<file path="config.mk">
export PLATFORM = ihp-sg13g2
export DESIGN_NAME = sfp_norm_seq
export DESIGN_NICKNAME = d
export VERILOG_FILES = /design/src/rtl/sfp_norm_seq_pkg.sv /design/src/rtl/sfp_div_serial.sv /design/src/rtl/sfp_norm_seq.sv
export SDC_FILE = /design/constraint.sdc
export NUM_CORES = 2
export LEC_CHECK = 0
export BUFFER_PORTS_ARGS = -buffer_cell sg13g2_buf_1
export CAP_MARGIN = 15
export CORE_MARGIN = 22
export CORE_UTILIZATION = 45
export DETAILED_ROUTE_END_ITERATION = 7
export GPL_TIMING_DRIVEN = 1
export SYNTH_ARGS = -nofsm -noshare
export SYNTH_HDL_FRONTEND = slang
export SYNTH_SLANG_ARGS = --single-unit
</file>
<file path="constraint.sdc">
create_clock -name clk -period 4.1 [get_ports clk]
set_input_delay 0.615 -clock clk [delete_from_list [all_inputs] [get_ports clk]]
set_output_delay 0.615 -clock clk [all_outputs]
set_load 0.05 [all_outputs]
</file>
<file path="src/rtl/sfp_norm_seq_pkg.sv">
// Shared encodings and helpers for the sequential SFP row normalizer.
package sfp_pkg;

    typedef enum logic [1:0] {
        SFP_NORM = 2'd0,
        SFP_BYP  = 2'd1,
        SFP_SUM  = 2'd2,
        SFP_RSV  = 2'd3
    } sfp_mode_e;

    typedef enum logic [1:0] {
        ST_IDLE = 2'd0,
        ST_ACC  = 2'd1,
        ST_DIV  = 2'd2,
        ST_DONE = 2'd3
    } sfp_state_e;

    localparam int unsigned SFP_SHIFT_DEF = 7;

    // Width that holds the sum of n magnitudes of w-bit signed values.
    function automatic int unsigned sfp_sum_w(input int unsigned w, input int unsigned n);
        return w + $clog2(n);
    endfunction

    // The reserved encoding behaves exactly like bypass.
    function automatic logic sfp_is_bypass(input logic [1:0] m);
        return (m == SFP_BYP) || (m == SFP_RSV);
    endfunction

endpackage

</file>
<file path="src/rtl/sfp_div_serial.sv">
// One lane: restoring divider, one quotient bit per cycle, MSB first, truncation toward zero.
module sfp_div_serial
    import sfp_pkg::*;
#(
    parameter int unsigned W  = 20,
    parameter int unsigned DW = 17
) (
    input  logic                clk,
    input  logic                reset,
    input  logic                start,
    input  logic signed [W-1:0] dividend,
    input  logic [DW-1:0]       divisor,
    output logic signed [W-1:0] quot_c,
    output logic                done_c
);

    localparam int unsigned CW = (W > 1) ? $clog2(W) : 1;

    logic          active_q;
    logic          neg_q;
    logic [W-1:0]  dvd_q;
    logic [W-1:0]  quo_q;
    logic [DW-1:0] dsr_q;
    logic [DW-1:0] rem_q;
    logic [CW-1:0] cnt_q;

    logic [DW:0]   trial_c;
    logic          fits_c;
    logic [DW-1:0] rem_d;
    logic [W-1:0]  quo_d;
    logic [W-1:0]  mag_c;

    // One restoring step; quot_c already includes this cycle's bit so the final value can be captured on the last edge.
    always_comb begin
        trial_c = {rem_q, dvd_q[W-1]};
        fits_c  = (trial_c >= {1'b0, dsr_q});
        rem_d   = fits_c ? DW'(trial_c - {1'b0, dsr_q}) : DW'(trial_c);
        quo_d   = {quo_q[W-2:0], fits_c};
        quot_c  = neg_q ? W'(-quo_d) : quo_d;
        done_c  = active_q && (cnt_q == CW'(W - 1));
        mag_c   = dividend[W-1] ? W'(-dividend) : W'(dividend);
    end

    always_ff @(posedge clk or negedge reset) begin
        if (!reset) begin
            active_q <= 1'b0;
            neg_q    <= 1'b0;
            dvd_q    <= '0;
            quo_q    <= '0;
            dsr_q    <= '0;
            rem_q    <= '0;
            cnt_q    <= '0;
        end else if (start) begin
            active_q <= 1'b1;
            neg_q    <= dividend[W-1];
            dvd_q    <= mag_c;
            quo_q    <= '0;
            dsr_q    <= divisor;
            rem_q    <= '0;
            cnt_q    <= '0;
        end else if (active_q) begin
            dvd_q <= dvd_q << 1;
            rem_q <= rem_d;
            quo_q <= quo_d;
            cnt_q <= cnt_q + CW'(1);
            if (done_c) begin
                active_q <= 1'b0;
            end
        end
    end

endmodule

</file>
<file path="src/rtl/sfp_norm_seq.sv">
// Sequential SFP normalizer: divides each lane of a psum row by (sum|x| >> SHIFT) + 1.
module sfp_norm_seq
    import sfp_pkg::*;
#(
    parameter int unsigned col     = 8,
    parameter int unsigned bw_psum = 20,
    parameter int unsigned SHIFT   = SFP_SHIFT_DEF,
    parameter int unsigned SUM_W   = sfp_sum_w(bw_psum, col)
) (
    input  logic                     clk,
    input  logic                     reset,
    input  logic [1:0]               mode,
    input  logic                     in_valid,
    output logic                     in_ready,
    input  logic [col*bw_psum-1:0]   in_data,
    output logic                     out_valid,
    input  logic                     out_ready,
    output logic [col*bw_psum-1:0]   out_data,
    output logic [SUM_W-1:0]         out_sum,
    output logic                     busy
);

    localparam int unsigned ROW_W = col * bw_psum;
    localparam int unsigned DIV_W = SUM_W - SHIFT + 1;

    sfp_state_e         state_q, state_d;
    logic [1:0]         mode_q;
    logic [ROW_W-1:0]   row_q;
    logic [SUM_W-1:0]   s_q;

    logic               accept_c;
    logic               div_start_c;
    logic               sum_done_c;
    logic               div_done_c;
    logic [SUM_W-1:0]   sum_c;
    logic [bw_psum-1:0] lane_c;
    logic [bw_psum-1:0] mag_c;
    logic [DIV_W-1:0]   div_d_c;
    logic [ROW_W-1:0]   quot_all_c;
    logic [col-1:0]     lane_done_c;

    // Magnitudes are unsigned in bw_psum bits so the most negative lane does not overflow.
    always_comb begin
        sum_c  = '0;
        lane_c = '0;
        mag_c  = '0;
        for (int i = 0; i < int'(col); i++) begin
            lane_c = in_data[i*bw_psum +: bw_psum];
            mag_c  = lane_c[bw_psum-1] ? bw_psum'(-lane_c) : lane_c;
            sum_c  = sum_c + SUM_W'(mag_c);
        end
    end

    assign div_d_c    = DIV_W'(s_q >> SHIFT) + DIV_W'(1);
    assign div_done_c = &lane_done_c;
    assign busy       = (state_q != ST_IDLE);

    for (genvar g = 0; g < int'(col); g++) begin : g_lane
        sfp_div_serial #(
            .W  (bw_psum),
            .DW (DIV_W)
        ) u_div (
            .clk      (clk),
            .reset    (reset),
            .start    (div_start_c),
            .dividend (row_q[g*bw_psum +: bw_psum]),
            .divisor  (div_d_c),
            .quot_c   (quot_all_c[g*bw_psum +: bw_psum]),
            .done_c   (lane_done_c[g])
        );
    end

    always_ff @(posedge clk or negedge reset) begin
        if (!reset) begin
            state_q <= ST_IDLE;
        end else begin
            state_q <= state_d;
        end
    end

    // DONE accepts a new row in the same cycle as the output handshake, skipping IDLE.
    always_comb begin
        state_d     = state_q;
        accept_c    = 1'b0;
        div_start_c = 1'b0;
        sum_done_c  = 1'b0;
        in_ready    = 1'b0;
        case (state_q)
            ST_IDLE: begin
                in_ready = 1'b1;
                if (in_valid) begin
                    accept_c = 1'b1;
                    state_d  = sfp_is_bypass(mode) ? ST_DONE : ST_ACC;
                end
            end
            ST_ACC: begin
                if (mode_q == SFP_SUM) begin
                    sum_done_c = 1'b1;
                    state_d    = ST_DONE;
                end else begin
                    div_start_c = 1'b1;
                    state_d     = ST_DIV;
                end
            end
            ST_DIV: begin
                if (div_done_c) begin
                    state_d = ST_DONE;
                end
            end
            ST_DONE: begin
                in_ready = out_ready;
                if (out_ready) begin
                    if (in_valid) begin
                        accept_c = 1'b1;
                        state_d  = sfp_is_bypass(mode) ? ST_DONE : ST_ACC;
                    end else begin
                        state_d = ST_IDLE;
                    end
                end
            end
            default: state_d = ST_IDLE;
        endcase
    end

    // Row capture and result registers; results only change on entry to DONE.
    always_ff @(posedge clk or negedge reset) begin
        if (!reset) begin
            mode_q    <= '0;
            row_q     <= '0;
            s_q       <= '0;
            out_valid <= 1'b0;
            out_data  <= '0;
            out_sum   <= '0;
        end else begin
            if (accept_c) begin
                row_q  <= in_data;
                mode_q <= mode;
                s_q    <= sum_c;
                if (sfp_is_bypass(mode)) begin
                    out_data  <= in_data;
                    out_sum   <= sum_c;
                    out_valid <= 1'b1;
                end else begin
                    out_valid <= 1'b0;
                end
            end else if ((state_q == ST_DONE) && out_ready) begin
                out_valid <= 1'b0;
            end

            if (sum_done_c) begin
                out_data  <= '0;
                out_sum   <= s_q;
                out_valid <= 1'b1;
            end

            if ((state_q == ST_DIV) && div_done_c) begin
                out_data  <= quot_all_c;
                out_sum   <= s_q;
                out_valid <= 1'b1;
            end
        end
    end

endmodule

</file>
=== After elaboration in Yosys (flattened, before gate mapping) ===
Cells that the tools add are included.

* Flip-flop bits (word level): 892
* Bits of input ports: 166
* Output and inout bits: 186
* Word-level logic and storage cells: 304

* Add/sub/neg operators: 48
* Magnitude comparators: 8
* Eq/ne operators: 17
* Multiplexer cells: 148
* Reductions and logical operators: 27

{| class="wikitable"
|+ Operator list
! kind !! number
|-
| 20-bit two-way mux || 40
|-
| 160-bit two-way mux || 4
|-
| 20-bit negator || 24
|-
| 17-bit two-way mux || 24
|-
| 19-bit two-way mux || 16
|-
| 18-bit by 17-bit greater-or-equal comparator with 1-bit output || 8
|-
| 17-bit subtractor || 8
|-
| 23-bit by 20-bit adder with 23-bit output || 4
|-
| 23-bit two-way mux || 4
|-
| 5-bit two-way mux || 16
|-
| 5-bit by 1-bit adder with 5-bit output, second input constant || 8
|-
| 5-bit equality test, second input constant || 8
|-
| 1-bit two-way mux || 36
|-
| 22-bit by 20-bit adder with 23-bit output || 1
|-
| 21-bit by 20-bit adder with 22-bit output || 1
|-
| 20-bit by 20-bit adder with 21-bit output || 1
|-
| 2-bit nonzero test || 9
|-
| 16-bit by 1-bit adder with 17-bit output, second input constant || 1
|-
| 1-bit logical AND || 10
|-
| 2-bit two-way mux || 5
|-
| 2-bit equality test, second input constant || 4
|-
| 2-bit one-hot mux with 4 select lines || 1
|-
| 8-bit AND reduction || 1
|-
| 2-bit inequality test, second input constant || 3
|-
| 8 further kinds || 11
|}

=== Longest topological paths before layout ===
* Depth after elaboration: 13
* Mapped depth: 28

=== By module ===
Synthesis repeated with hierarchy kept, for this count alone.

* Cells, all modules: 7,977
* Area total of the unflattened synthesis: 119,277.9 um^2

{| class="wikitable"
|+ By module, submodules not included
! module !! times used !! cells an instance !! area each (um^2) !! sequential area each (um^2)
|-
| sfp_div_serial (g_lane[1].u_div ...) || 7 || 626 || 9,336.8 || 3,919.1
|-
| sfp_norm_seq || 1 || 2,986 || 44,755.7 || 18,174.8
|-
| sfp_div_serial (g_lane[0].u_div) || 1 || 609 || 9,164.4 || 3,919.1
|}

=== Worst setup path after synthesis ===
No wires, ideal clock.

* Path type: input to register
* Start: input in_data[81]
* End: register s_q[21]
* Library setup time: 117 ps
* Data arrival time: 3,563 ps
* Slack: 419 ps
* Cell stages on the path: 25
* Path buffers: 5
* Cells stage by stage: buf_8 -> or4_1 -> buf_2 -> or4_1 -> buf_4 -> o21ai_1 -> xor2_1 -> xnor2_1 -> xnor2_1 -> xor2_1 -> xor2_1 -> or3_1 -> nand2_2 -> or2_2 -> buf_2 -> a221oi_1 -> nor3_2 -> and3_1 -> a221oi_1 -> nand2b_2 -> buf_8 -> a221oi_1 -> nor2_2 -> a221oi_1 -> a21o_1

* Word-level cells in the longest chain between the ends: 6

{| class="wikitable"
|+ RTL lines
! what !! line !! source
|-
| start: declaration || sfp_norm_seq.sv:15 || <nowiki>input logic [col*bw_psum-1:0] in_data,</nowiki>
|-
| 20-bit negator || sfp_norm_seq.sv:49 || <nowiki>mag_c = lane_c[bw_psum-1] ? bw_psum'(-lane_c) : lane_c;</nowiki>
|-
| 20-bit two-way mux (*) || sfp_norm_seq.sv:49 ||
|-
| 23-bit by 20-bit adder with 23-bit output (*) (4 in series) || sfp_norm_seq.sv:50 || <nowiki>sum_c = sum_c + SUM_W'(mag_c);</nowiki>
|-
| end signal: assignment || sfp_norm_seq.sv:138 || <nowiki>s_q <= sum_c;</nowiki>
|-
| end: declaration || sfp_norm_seq.sv:29 || <nowiki>logic [SUM_W-1:0] s_q;</nowiki>
|}

Every way passes the cells marked *; elsewhere a longest branch is shown, timed or not.
A chain may end at the register's enable or synchronous reset.

=== Worst setup path after layout ===
* Start: input in_data[81]
* End: register out_sum[20]

* Word-level cells in the longest chain between the ends: 10

{| class="wikitable"
|+ RTL lines
! what !! line !! source
|-
| 20-bit negator || sfp_norm_seq.sv:49 ||
|-
| 20-bit two-way mux (*) || sfp_norm_seq.sv:49 ||
|-
| 23-bit by 20-bit adder with 23-bit output (*) (4 in series) || sfp_norm_seq.sv:50 ||
|-
| 23-bit two-way mux (*) || sfp_norm_seq.sv:139 || <nowiki>if (sfp_is_bypass(mode)) begin</nowiki>
|-
| 23-bit two-way mux (*) || sfp_norm_seq.sv:135 || <nowiki>if (accept_c) begin</nowiki>
|-
| 23-bit two-way mux (*) || sfp_norm_seq.sv:150 || <nowiki>if (sum_done_c) begin</nowiki>
|-
| 23-bit two-way mux (*) || sfp_norm_seq.sv:156 || <nowiki>if ((state_q == ST_DIV) && div_done_c) begin</nowiki>
|-
| end signal: assignment || sfp_norm_seq.sv:141 || <nowiki>out_sum <= sum_c;</nowiki>
|-
| end signal: assignment || sfp_norm_seq.sv:152 || <nowiki>out_sum <= s_q;</nowiki>
|-
| end signal: assignment || sfp_norm_seq.sv:158 || <nowiki>out_sum <= s_q;</nowiki>
|-
| end: declaration || sfp_norm_seq.sv:19 || <nowiki>output logic [SUM_W-1:0] out_sum,</nowiki>
|}

Every way passes the cells marked *; elsewhere a longest branch is shown, timed or not. The select of a mux whose other input is x is not followed.

==> qor.txt <==
Overall power: 48,400 uW
Final Max Slew Viols: 0
GRT Resource Usage Total: 11.6%
Synth Warn #: 1
Sink Count: 892
DRT iter0 DRCs: 3,700
WL final: 274,000 um
H-Tree Depth: 4
DP HPWL: 224,000 um
# Taps: 0
Syn Nets: 7,789
Worst min path class: flop to flop
Min Tclk post-route: 3.88 ns
CP Class: input port to flop
Max Freq: 0.258 GHz
Site Rows: 131
Status: finished with violations
Clk Latency, worst-skew pair: 0.39 ns
Critical-path maximum fanout: 5
DR DRC count: 0
Metal2 WL: 130,000 um
Util after Layout: 48.6%
Port Buffers: 351
Core ar.: 247,000 um2
Layout Area Growth over Synthesis: 7.27%
Primary FF master, synth: dfrbpq_1
Clock-pin slew on the worst setup and hold paths: 0.03 ns
Largest net degree at the start of global routing: 17
Final Hold Vio Count: 0
Metal3 usage: 19.7%
DRT Pass-1 Iters: 5
Vias: 54,300
Vias in the first global route: 52,700
Routed wl Metal4: 15,900 um
Most common cell in the netlist: buf_1
GP Congestion: 0.552
Synth Register Bits: 892
CP Launch Type: input port
Die span in y: 543 um
Clock Path Buffers: 3
Starting Density: 45.3%
Clock Tree Root: buf_16
Synth top area cells: dfrbpq_1 39%, xnor2_1 7.3%, o21ai_1 6.4%
Worst setup EP type: flop
RSZ-0062 raised after global routing: no
Layout net count: 8,326
Share of the synthesized area in the top cell type: 39.0%
Setup violators final: 0
CP arrival: 4.12 ns
Pleak: 8.60 uW
Clock skew: 0.0299 ns
Number of max-cap violations: 0
Die Width: 543 um
Routed Antenna Nets: 0
Failing checks: fanout limit
Routed WL per cell: 33.5 um
Tightest Pin Transition: 0.701 ns
Max-fanout violation count: 1
TritonCTS clock tree: done
Metal4 Track Usage GR: 0.826%
Global route overflow: 0
Power Density: 403 nW/um2
Initial antenna violation count: 7
Sequential-to-total area share from yosys stat: 39.0%
Gr busiest metal: Metal2
Post-Syn Area: 112,000 um2
Die ar.: 295,000 um2
Unique cell type count in the Yosys netlist: 43
Vias per cell: 6.65
Most frequent cells after synthesis: 907 x buf_1, 892 x dfrbpq_1, 790 x o21ai_1
Worst rel slew slack: 72.0%
Worst IR Drop VDD: 8.65 mV
Metal2 usage: 26.6%
First-pass GRT wire length: 400,000 um
Critical Path RT: 4.33 ns
Avg Cell Area, Syn: 14.7 um2
Post-Syn Instances: 7,623
CTS Buf Count: 129
Period utilisation layout: 94.7%
Yosys top cell by area: dfrbpq_1
Metal3 WL: 127,000 um
Share of cells above drive strength 1: 3.70%
Dpl cells: 8,022
Io pins: 352
Layout Cells excl Fill: 8,162
cells by family after synthesis:
logic type / share of synthesized area (%)
flops: 39.0
xor+xnor: 12.3
simple gates: 18.6
buf+inv: 8.90
compound gates: 16.1
mux: 5.04
cell type report:
cell class | instances | area, um2
fill | 14400 | 127000
multi-input combinational | 5478 | 58300
clock buffer | 129 | 5850
antenna | 1 | 5.44
timing repair buffer | 1487 | 11300
clock inverter | 3 | 18.1
inverter | 172 | 945
sequential | 892 | 43700
where the power goes:
group          internal [uW]  switching, uW  total, uW
registers              17800           2470      20200
logic                   9030          11900      21000
clock network           4570           2650       7230
through the flow:
| stage | cell area, um2 | hold WS [ns] | TNS, ns | worst slack, ns |
|---|---|---|---|---|
| floorplan | 112000 | 0.263 | 0 | 0.419 |
| global placement | 114000 | 0.272 | 0 | 0.0346 |
| detailed placement | 114000 | 0.279 | -0.233 | -0.0680 |
| CTS | 120000 | 0.286 | 0 | 0.195 |
| global route | 120000 | 0.244 | 0 | 0.0120 |
| finish | 120000 | 0.286 | 0 | 0.218 |
flip-flops by register name, indices dropped and copies added, names as in the netlist:
register,flops
mode_q,2
state_q,2
out_data,160
g_lane.u_div.active_q,8
g_lane.u_div.rem_q,136
out_valid,1
g_lane.u_div.cnt_q,40
g_lane.u_div.dvd_q,160
g_lane.u_div.neg_q,8
g_lane.u_div.quo_q,152
g_lane.u_div.dsr_q,17
out_sum,23
row_q,160
s_q,23
cells in the final DEF, fill, tap and decap left out, types with 6 or more instances in the layout:
cell type     n
xnor2_1     561
a22oi_1      79
buf_8        13
nor2_1      564
nand3_1      96
buf_4        17
a221oi_1    243
nand3b_1     40
nor3_2       10
nor4_1       43
inv_1       169
nor2b_1     300
inv_2         6
a21oi_2       6
buf_16      129
xor2_1      387
o21ai_1     790
a21o_1       86
and3_1       13
buf_2        81
nand2_1     668
nand2b_1    137
nand4_1      52
a21oi_1     586
mux2_1      309
or4_1        30
nor4_2       20
dfrbpq_1    891
nor3_1      128
buf_1      1376
and2_1      182
or3_1        32
or2_1        92
routing by layer:
layer,share of wire (%),up-vias
Metal3,46,1817
Metal1,-,27100
Metal4,5.8,55
Metal2,48,25300
Metal5,0.21,-
worst paths after layout:
kind                                                 startpoint  cells past startpoint  slack [ns]                                   end
max                                                 in_data[81]                     23        0.22               out_sum[20]$_DFFE_PN0P_
min                                          s_q[4]$_DFFE_PN0P_                      2        0.29                    s_q[4]$_DFFE_PN0P_
max reg2reg                g_lane[4].u_div.dsr_q[0]$_DFFE_PN0P_                     22        0.24              out_data[16]$_DFFE_PN0P_
min reg2reg                                  s_q[4]$_DFFE_PN0P_                      2        0.29                    s_q[4]$_DFFE_PN0P_
max in group asynchronous                                 reset                      5        2.12  g_lane[3].u_div.rem_q[7]$_DFFE_PN0P_
min in group asynchronous                                 reset                      2        1.03                out_sum[3]$_DFFE_PN0P_
critical path, cell delays in order:
cell      delay, ns
buf_1          0.15
nor4_2         0.23
buf_1          0.17
a21oi_1        0.09
xnor2_1        0.13
buf_2          0.17
xnor2_1        0.13
xor2_1         0.20
xnor2_1        0.14
xnor2_1        0.19
xnor2_1        0.27
xnor2_1        0.17
mux2_1         0.13
a221oi_1       0.07
a21oi_1        0.12
a221oi_1       0.15
o21ai_1        0.20
a22oi_1        0.13
nand2b_2       0.16
a221oi_1       0.15
nor2_2         0.09
xnor2_1        0.14
o21ai_1        0.12
timing repair:
| action | 4_1_cts | 5_1_grt |
|---|---|---|
| setup buffers | 0 | 7 |
| hold buffers | 0 | 0 |
| setup endpoints to repair | 0 | 51 |
| resized for setup | 0 | 2 |
No activity file was read; power rests on OpenSTA's default activity.
